<file path="config.mk">
export PLATFORM = asap7
export DESIGN_NAME = stack_ctrl
export DESIGN_NICKNAME = d
export VERILOG_FILES = /design/src/rtl/forth_pkg.sv /design/src/rtl/stack_mask_dec.sv /design/src/rtl/stack_ctrl.sv
export SDC_FILE = /design/constraint.sdc
export NUM_CORES = 1
export LEC_CHECK = 0
export BUFFER_PORTS_ARGS = -buffer_cell BUFx2_ASAP7_75t_R
export CAP_MARGIN = 10
export CORE_ASPECT_RATIO = 1.75
export CORE_MARGIN = 1.5
export CORE_UTILIZATION = 30
export CORNER = TC
export CTS_BUF_LIST = BUFx4_ASAP7_75t_R
export CTS_CLUSTER_DIAMETER = 50
export DETAILED_ROUTE_END_ITERATION = 6
export PLACE_DENSITY = 0.47
export SLEW_MARGIN = 40
export SYNTH_ARGS = -nofsm -noshare
export SYNTH_HDL_FRONTEND = slang
export SYNTH_SLANG_ARGS = --single-unit
</file>
<file path="constraint.sdc">
# times in ps, capacitances in fF
create_clock -name clk -period 290 [get_ports clk]
set_input_delay 29 -clock clk [delete_from_list [all_inputs] [get_ports clk]]
set_output_delay 29 -clock clk [all_outputs]
set_load 1 [all_outputs]
</file>
<file path="src/rtl/forth_pkg.sv">
// rtl/forth_pkg.sv - shared opcode, select, error-code and state definitions for the stack controller
package forth_pkg;

  // Operation codes; 6 and 7 are illegal.
  localparam logic [2:0] OP_NOP  = 3'd0;
  localparam logic [2:0] OP_PUSH = 3'd1;
  localparam logic [2:0] OP_POP  = 3'd2;
  localparam logic [2:0] OP_DUP  = 3'd3;
  localparam logic [2:0] OP_SWAP = 3'd4;
  localparam logic [2:0] OP_OVER = 3'd5;

  // Per-register source select: literal, shallower neighbour P(i-1), deeper neighbour P(i+1).
  localparam logic [1:0] SEL_LIT  = 2'd0;
  localparam logic [1:0] SEL_SHAL = 2'd1;
  localparam logic [1:0] SEL_DEEP = 2'd2;

  // Error codes.
  localparam logic [1:0] ERR_NONE = 2'b00;
  localparam logic [1:0] ERR_OVF  = 2'b01;
  localparam logic [1:0] ERR_UNF  = 2'b10;
  localparam logic [1:0] ERR_ILL  = 2'b11;

  typedef enum logic [1:0] {
    ST_IDLE = 2'd0,
    ST_EXEC = 2'd1,
    ST_ERR  = 2'd2
  } state_t;

  // Occupancy after a legal op completes.
  function automatic logic [2:0] depth_after(input logic [2:0] op, input logic [2:0] d);
    logic [2:0] r;
    case (op)
      OP_PUSH, OP_DUP, OP_OVER: r = d + 3'd1;
      OP_POP:                   r = d - 3'd1;
      default:                  r = d;
    endcase
    return r;
  endfunction

endpackage

</file>
<file path="src/rtl/stack_mask_dec.sv">
// rtl/stack_mask_dec.sv - combinational load-mask / source-select / error decoder
//
// Ports:
//   op_code  in   3          requested operation
//   depth    in   3          current occupancy
//   p_f      out  DEPTH      load enable per stack register
//   p_sel    out  2*DEPTH    source select per register ([2i+1:2i] for Pi)
//   err_code out  2          nonzero when the op cannot execute at this depth
module stack_mask_dec
  import forth_pkg::*;
#(
  parameter int DEPTH = 4
) (
  input  logic [2:0]         op_code,
  input  logic [2:0]         depth,
  output logic [DEPTH-1:0]   p_f,
  output logic [2*DEPTH-1:0] p_sel,
  output logic [1:0]         err_code
);

  int d;

  always_comb begin
    p_f      = '0;
    p_sel    = '0;
    err_code = ERR_NONE;
    d        = {29'd0, depth};

    case (op_code)
      OP_NOP: begin
      end

      OP_PUSH: begin
        if (d >= DEPTH) begin
          err_code = ERR_OVF;
        end else begin
          // New literal lands in P0, P0..P(d-1) shift one deeper.
          for (int i = 0; i < DEPTH; i++) begin
            if (i <= d) begin
              p_f[i]         = 1'b1;
              p_sel[2*i +: 2] = (i == 0) ? SEL_LIT : SEL_SHAL;
            end
          end
        end
      end

      OP_POP: begin
        if (d < 1) begin
          err_code = ERR_UNF;
        end else begin
          // Everything below the top moves up one; the vacated bottom slot is left stale.
          for (int i = 0; i < DEPTH; i++) begin
            if (i + 2 <= d) begin
              p_f[i]         = 1'b1;
              p_sel[2*i +: 2] = SEL_DEEP;
            end
          end
        end
      end

      OP_DUP: begin
        if (d < 1) begin
          err_code = ERR_UNF;
        end else if (d >= DEPTH) begin
          err_code = ERR_OVF;
        end else begin
          // P0 keeps its value; the copy is P1 taking P0.
          for (int i = 1; i < DEPTH; i++) begin
            if (i <= d) begin
              p_f[i]         = 1'b1;
              p_sel[2*i +: 2] = SEL_SHAL;
            end
          end
        end
      end

      OP_SWAP: begin
        if (d < 2) begin
          err_code = ERR_UNF;
        end else begin
          p_f[1:0]   = 2'b11;
          p_sel[1:0] = SEL_DEEP;
          p_sel[3:2] = SEL_SHAL;
        end
      end

      OP_OVER: begin
        if (d < 2) begin
          err_code = ERR_UNF;
        end else if (d >= DEPTH) begin
          err_code = ERR_OVF;
        end else begin
          // Old P1 becomes the top, everything else shifts deeper.
          for (int i = 0; i < DEPTH; i++) begin
            if (i <= d) begin
              p_f[i]         = 1'b1;
              p_sel[2*i +: 2] = (i == 0) ? SEL_DEEP : SEL_SHAL;
            end
          end
        end
      end

      default: begin
        err_code = ERR_ILL;
      end
    endcase
  end

endmodule

</file>
<file path="src/rtl/stack_ctrl.sv">
// rtl/stack_ctrl.sv - register-stack controller FSM with depth tracking and sticky errors
//
// Ports:
//   clk, rst   clock, asynchronous active-high reset
//   op_valid   operation request; accepted when op_ready is also high
//   op_code    operation (NOP/PUSH/POP/DUP/SWAP/OVER)
//   op_data    literal for PUSH
//   op_ready   high only while idle
//   p_f        per-register load enable, nonzero only during the execute cycle
//   p_sel      per-register source select, 2 bits per register
//   lit_out    captured literal, held until the next accepted op
//   depth      occupied entries
//   err        sticky error flag, err_code gives the cause
//   err_clr    leaves the error state
module stack_ctrl
  import forth_pkg::*;
#(
  parameter int W     = 3,
  parameter int DEPTH = 4
) (
  input  logic               clk,
  input  logic               rst,
  input  logic               op_valid,
  input  logic [2:0]         op_code,
  input  logic [W-1:0]       op_data,
  output logic               op_ready,
  output logic [DEPTH-1:0]   p_f,
  output logic [2*DEPTH-1:0] p_sel,
  output logic [W-1:0]       lit_out,
  output logic [2:0]         depth,
  output logic               err,
  output logic [1:0]         err_code,
  input  logic               err_clr
);

  state_t             state, state_nxt;
  logic [DEPTH-1:0]   dec_p_f;
  logic [2*DEPTH-1:0] dec_p_sel;
  logic [1:0]         dec_err;

  // Depth the stack will have once the op in EXEC completes; committed on the edge leaving EXEC.
  logic [2:0]         depth_pend, depth_pend_nxt;

  logic               op_ready_nxt;
  logic [DEPTH-1:0]   p_f_nxt;
  logic [2*DEPTH-1:0] p_sel_nxt;
  logic [W-1:0]       lit_nxt;
  logic [2:0]         depth_nxt;
  logic               err_nxt;
  logic [1:0]         err_code_nxt;

  stack_mask_dec #(.DEPTH(DEPTH)) u_dec (
    .op_code  (op_code),
    .depth    (depth),
    .p_f      (dec_p_f),
    .p_sel    (dec_p_sel),
    .err_code (dec_err)
  );

  always_ff @(posedge clk or posedge rst) begin
    if (rst) begin
      state      <= ST_IDLE;
      op_ready   <= 1'b1;
      p_f        <= '0;
      p_sel      <= '0;
      lit_out    <= '0;
      depth      <= '0;
      depth_pend <= '0;
      err        <= 1'b0;
      err_code   <= ERR_NONE;
    end else begin
      state      <= state_nxt;
      op_ready   <= op_ready_nxt;
      p_f        <= p_f_nxt;
      p_sel      <= p_sel_nxt;
      lit_out    <= lit_nxt;
      depth      <= depth_nxt;
      depth_pend <= depth_pend_nxt;
      err        <= err_nxt;
      err_code   <= err_code_nxt;
    end
  end

  always_comb begin
    state_nxt      = state;
    p_f_nxt        = '0;
    p_sel_nxt      = '0;
    lit_nxt        = lit_out;
    depth_nxt      = depth;
    depth_pend_nxt = depth_pend;
    err_nxt        = err;
    err_code_nxt   = err_code;

    case (state)
      ST_IDLE: begin
        if (op_valid) begin
          if (dec_err != ERR_NONE) begin
            state_nxt    = ST_ERR;
            err_nxt      = 1'b1;
            err_code_nxt = dec_err;
          end else begin
            state_nxt      = ST_EXEC;
            p_f_nxt        = dec_p_f;
            p_sel_nxt      = dec_p_sel;
            lit_nxt        = op_data;
            depth_pend_nxt = depth_after(op_code, depth);
          end
        end
      end

      ST_EXEC: begin
        state_nxt = ST_IDLE;
        depth_nxt = depth_pend;
      end

      ST_ERR: begin
        if (err_clr) begin
          state_nxt    = ST_IDLE;
          err_nxt      = 1'b0;
          err_code_nxt = ERR_NONE;
        end
      end

      default: begin
        state_nxt = ST_IDLE;
      end
    endcase

    op_ready_nxt = (state_nxt == ST_IDLE);
  end

endmodule

</file>
==> run summary, run 1 <==
Leakage Power = 17.0 nW
Overall Power = 0.000399 W
Final setup fails = 0
Avg WL per Cell = 1.46 um
Pin count of the biggest net entering global routing = 17
Share of the yosys chip area belonging to registers = 0.476
DRT antenna net count = 0
Overflow after GRT = 0
Core region area = 67.7 um^2
Global-route wire length before repair = 670 um
Final hold viol count = 0
Register share of total power = 0.379
Synth Flop Type = DFFASRHQNx1
Number of global-route vias before repair = 1431
Slew HR = 0.686
Post-CTS setup repair buffer count = 0
Placed cell count = 277
Async SR Flop Fraction = 1.00
PortBufs = 30
DP Wirelength = 351 um
Outcome = completed
Layout Utilization = 0.387
Worst EP required = 330 ps
Switch Pwr = 0.000153 W
Pint = 0.000246 W
Clock transition at the registers of the reported paths = 27 ps
CTS tree = built
RSZ-0062 raised after global routing = no
TNS Setup = 0 ps
Placer Congestion = 0.507
Clock buffer depth = 2
Die area = 130 um^2
Clock sinks = 26
Via Count = 1431
TritonCTS Buffers = 3
Most common cell after layout, fill and taps aside = BUFx2
Worst-Margin Slew = 100 ps
Syn. warnings = 1
TritonRoute pass-1 iters = 2
Critical setup path kind = flop to flop
Detailed Route WL = 413 um
H-tree depth = 1
Switching Fraction = 0.384
Clk_skew = 3.18 ps
Vert. Die Dim = 14.0 um
Non-Filler Instances = 283
Pwr/cell area = 15200 mW/mm^2
Layout overhead on the synthesized area = 26.6%
Via/cell ratio = 5.06
Max-Cap Viols = 0
Skew-Pair Late Insertion Delay = 54 ps
Fraction of layout cells with a size suffix above 1 = 0.369
Syn_area_per_cell = 0.143 um^2
CTS resizes = 0
Clock power frac = 0.122
Maximum vdd drop = 2.47 mV
Combinational power share = 0.499
DRC errors left = 0
Post-synth cell types = 31
GRT Util Overall = 0.0406
Root Buffer Master = BUFx4
Die X = 9.28 um
Part of the cycle the worst path needs = 0.892
Most frequent cells in the layout = 33 x BUFx2, 31 x INVx1, 26 x DFFASRHQNx1, 26 x TIEHIx1, 14 x OA21x2
Seq cells post-synth = 26
Worst hold path type = input pin to asynchronous set/reset pin
Minimum clock period = 259 ps
Fillers = 360
Nets = 215
Worst path arrival time = 298 ps
Synthesized instance count = 145
DR iter-0 viols = 25
N_diodes = 0
Fin. max-slew vios = 0
Synth Cell Area = 20.7 um^2
Fmax = 3870 MHz
Worst setup SP type = flop
Number of cell rows = 40
Io pins = 32
CP Max Fanout = 14
Initial Util = 0.306
Critical Path Sink Type = flop
==> area by class of cell <==
type	count	area, um^2	share of cell area
flip-flops and latches	26	9.86	0.376
multi-input cells	76	8.12	0.310
repair buffers	39	2.93	0.112
well taps	80	2.33	0.0890
inverters	32	1.47	0.0562
tie cells	27	1.18	0.0451
clock buffers	3	0.306	0.0117
==> cells in the mapped netlist, drive strengths merged, types with 4 or more instances <==
| cell | number | area share |
|---|---|---|
| INV | 32 | 0.071 |
| DFFASRHQN | 26 | 0.48 |
| OA21 | 14 | 0.069 |
| AND2 | 10 | 0.045 |
| AND3 | 10 | 0.042 |
| BUF | 9 | 0.056 |
| NAND2 | 6 | 0.025 |
| AO21 | 5 | 0.021 |
| AND4 | 4 | 0.020 |
| AOI21 | 4 | 0.023 |
| OAI21 | 4 | 0.023 |
| OR3 | 4 | 0.017 |
==> cell families after synthesis <==
group	after synthesis	synth area share
and+or+nand+nor	39	0.179
DFF	26	0.476
buffers and inverters	41	0.127
xor gates and xnor gates	1	0.00775
other	2	0.00423
AOI/OAI and AO/OA	36	0.206
==> power groups by stage <==
stage	clock (W)	combinational, W	sequential (W)
2_1_floorplan	0	0.000163	0.000153
4_1_cts	0.0000498	0.000202	0.000151
6_report	0.0000487	0.000199	0.000151
3_5_place_dp	0	0.000201	0.000154
5_1_grt	0.0000524	0.000212	0.000153
3_3_place_gp	0	0.000200	0.000154
==> critical path, stage by stage (launching register included) <==
cell	delay (ps)
DFFASRHQNx1	72
AND2x2	32
AO222x2	58
OR2x6	37
INVx6	13
OA31x2	29
==> final timing paths <==
check                                          end  slack [ps]               startpoint  depth (start not counted)
setup / recovery                  p_f[1]$_DFF_PP0_          31     depth[2]$_DFFE_PP0P_                          5
hold / removal                    p_f[3]$_DFF_PP0_           9                      rst                          3
setup reg to reg                  p_f[1]$_DFF_PP0_          31     depth[2]$_DFFE_PP0P_                          5
hold reg to reg            err_code[1]$_DFFE_PP0P_          55  err_code[1]$_DFFE_PP0P_                          1
max in group asynchronous         p_f[2]$_DFF_PP0_         204                      rst                          4
min in group clk            lit_out[0]$_DFFE_PP0P_          14               op_data[0]                          3
==> flip-flops by register name (all words and copies together) (netlist names) <==
signal      flops
depth           3
depth_pend      3
err             1
err_code        2
lit_out         3
op_ready        1
p_f             4
p_sel           7
state           2
==> stage by stage <==
stage	setup WS (ps)	instance area, um^2	hold WS [ps]
CTS	33.1	26.1	0.339
detailed placement	34.9	25.7	46.9
floorplan	23.5	21.8	25.4
global route	26.9	26.2	11.1
finish	31.4	26.2	8.97
global placement	39.3	25.7	45.0
==> timing repair <==
action,CTS,global route
endpoints found under the setup margin,0,0
hold endpoints to repair,11,1
hold buffers,2,1
==> metal layers <==
layer  track usage  wire [um]  part of all wire  vias to the layer above
M5          0.0153         17             0.041                        0
M3          0.0960        232              0.56                       86
M1               -          -                 -                      555
M4          0.0122         32             0.077                       19
M7               0          0                 0                        -
M2          0.0717        130              0.31                      771
M6               0          0                 0                        0
No activity file was read; power rests on OpenSTA's default activity.
==> inputs of run 2 (changes only) <==
--- a/config.mk
+++ b/config.mk
@@ -5,6 +5,7 @@
 export SDC_FILE = /design/constraint.sdc
 export NUM_CORES = 1
 export LEC_CHECK = 0
+export ABC_AREA = 1
 export BUFFER_PORTS_ARGS = -buffer_cell BUFx2_ASAP7_75t_R
 export CAP_MARGIN = 10
 export CORE_ASPECT_RATIO = 1.75
==> run summary, run 2 <==
Syn_area_per_cell = 0.138 um^2
TNS Setup = 0 ps
Layout overhead on the synthesized area = 26.5%
DR iter-0 viols = 17
Reg with most FFs = p_sel
Async SR Flop Fraction = 1.00
Number of cell rows = 41
CTS resizes = 0
Post-synth cell types = 30
Fillers = 400
Critical Path Sink Type = flop
Overflow after GRT = 0
Avg WL per Cell = 1.38 um
Overall Power = 0.000405 W
Top flop regs = p_sel: 7 flops, p_f: 4 flops
Number of flip-flops under the largest register name = 7
Fmax = 3740 MHz
Outcome = completed
Vert. Die Dim = 14.3 um
Synth Cell Area = 22.0 um^2
Worst hold path type = input pin to flop
N_diodes = 0
Fraction of layout cells with a size suffix above 1 = 0.309
Core region area = 71.1 um^2
Worst EP required = 327 ps
Fin. max-slew vios = 0
Number of global-route vias before repair = 1437
Via Count = 1415
TritonCTS Buffers = 3
Pin count of the biggest net entering global routing = 16
RSZ-0062 raised after global routing = no
Leading area contributor after synthesis = DFFASRHQNx1
Switch Pwr = 0.000178 W
Detail Route M3 WL = 241 um
Die area = 136 um^2
Reg2Reg Depth = 7
Critical Path Start = depth[1]$_DFFE_PP0P_
DRC errors left = 0
Ranking of synthesized cells by area = DFFASRHQNx1 45%, OAI21x1 7.9%, NOR2x1 7.5%
Share of the yosys chip area belonging to registers = 0.447
Most common cell after layout, fill and taps aside = BUFx2
Synth Flop Type = DFFASRHQNx1
Syn. warnings = 1
Io pins = 32
PortBufs = 30
TritonRoute pass-1 iters = 3
Die X = 9.48 um
Worst setup SP type = flop
Worst path arrival time = 304 ps
Placed cell count = 296
Root Buffer Master = BUFx4
DP Wirelength = 359 um
Most common cell in the netlist = INVx1
Synthesized instance count = 160
Initial Util = 0.310
Clock transition at the registers of the reported paths = 28 ps
Slew HR = 0.636
DRT antenna net count = 0
Combinational power share = 0.511
Minimum clock period = 267 ps
Hold path depth = 4
GRT Util Overall = 0.0403
Worst-Margin Slew = 117 ps
Placer Congestion = 0.495
CP Max Fanout = 15
M4 Wirelength = 23 um
Pwr/cell area = 14500 mW/mm^2
Seq cells post-synth = 26
Global-route wire length before repair = 682 um
Critical setup path kind = flop to flop
Pint = 0.000227 W
Final hold viol count = 0
Clock power frac = 0.129
Final setup fails = 0
Max-Cap Viols = 0
Clock sinks = 26
Leakage Power = 17.4 nW
Maximum vdd drop = 2.48 mV
Non-Filler Instances = 305
CTS tree = built
Via/cell ratio = 4.64
Switching Fraction = 0.439
Final hold slack = 4.68 ps
Register share of total power = 0.359
Hold_sp = op_data[1]
Layout Utilization = 0.392
Skew-Pair Late Insertion Delay = 55 ps
Nets = 234
Detailed Route WL = 421 um
Clk_skew = 3.31 ps
Most frequent cells in the layout = 35 x BUFx2, 32 x INVx1, 26 x DFFASRHQNx1, 26 x TIEHIx1, 19 x NOR2x1
Synth cell count leaders = 32 x INVx1, 26 x DFFASRHQNx1, 19 x NOR2x1, 15 x OAI21x1, 10 x NAND2x1
Worst r2r src = depth[1]$_DFFE_PP0P_
Clock buffer depth = 2
H-tree depth = 1
Part of the cycle the worst path needs = 0.921
M2 Routed Length = 137 um
Top cell type's share of synthesized area = 0.447
[run 2: changes by cell type after synthesis, sizes merged, moves of 3 or more]
cell   before  now
NOR2        2   20
OA21       14    3
OAI21       4   15
NAND2       6   15
INV        32   37
AND2       10    6
AND3       10    7
BUF         9    6
[run 2: critical path, stage by stage, from the launching register on]
cell and delay (ps):
DFFASRHQNx1 95, INVx5 24, OAI21x1 13, NAND2x1 14, AOI21x1 17, NAND2x2 49, NAND2x1 22, OAI21x1 11
[run 2: metrics by stage]
stage / setup slack, ps / cell area, um^2
finish: 22.9 / 27.9
global route: 12.4 / 27.9
CTS: 20.5 / 27.9
detailed placement: 20.8 / 27.1
global placement: 21.9 / 27.1
floorplan: 40.4 / 23.1
[run 2: what timing repair did]
action / 4_1_cts / 5_1_grt
hold buffers: 5 / 0
setup buffers: 0 / 0
endpoints found under the hold margin: 14 / 0
[run 2: cell families after synthesis]
logic type	Yosys count	share of synthesized area
flip-flops	26	0.447
other	2	0.00397
XOR/XNOR	2	0.0146
buffers and inverters	43	0.132
AND/OR/NAND/NOR	55	0.242
AO/OA/AOI/OAI	32	0.161
[run 2: path summary, 6_finish.rpt]
kind / endpoint / slack, ps
max in group asynchronous: depth[1]$_DFFE_PP0P_ / 207
worst min register to register: err_code[0]$_DFFE_PP0P_ / 55
min in group asynchronous: err_code[1]$_DFFE_PP0P_ / 13
worst min-delay path: lit_out[1]$_DFFE_PP0P_ / 5
worst max-delay path: lit_out[0]$_DFFE_PP0P_ / 23
worst max register to register: lit_out[0]$_DFFE_PP0P_ / 23
[run 2: power groups by stage]
stage          combinational (W)   clock, W  sequential (W)
4_1_cts                 0.000211  0.0000543        0.000146
2_1_floorplan           0.000181          0        0.000143
3_5_place_dp            0.000209          0        0.000149
3_3_place_gp            0.000209          0        0.000149
5_1_grt                 0.000221  0.0000569        0.000148
6_report                0.000207  0.0000524        0.000146
[run 2: metal layers]
layer,track usage,share of wire
M2,0.0677,0.33
M3,0.0949,0.57
M4,0.0137,0.055
M5,0.0178,0.043
M6,0,0
M7,0,0
[run 2: area by class of cell]
type / count / area, um^2 / area share
well taps: 82 / 2.39 / 0.0858
multi-input cells: 89 / 9.20 / 0.330
inverters: 37 / 1.90 / 0.0680
tie cells: 27 / 1.18 / 0.0424
clock inverters: 1 / 0.0583 / 0.00209
flip-flops and latches: 26 / 9.86 / 0.354
repair buffers: 40 / 2.99 / 0.107
clock buffers: 3 / 0.306 / 0.0110
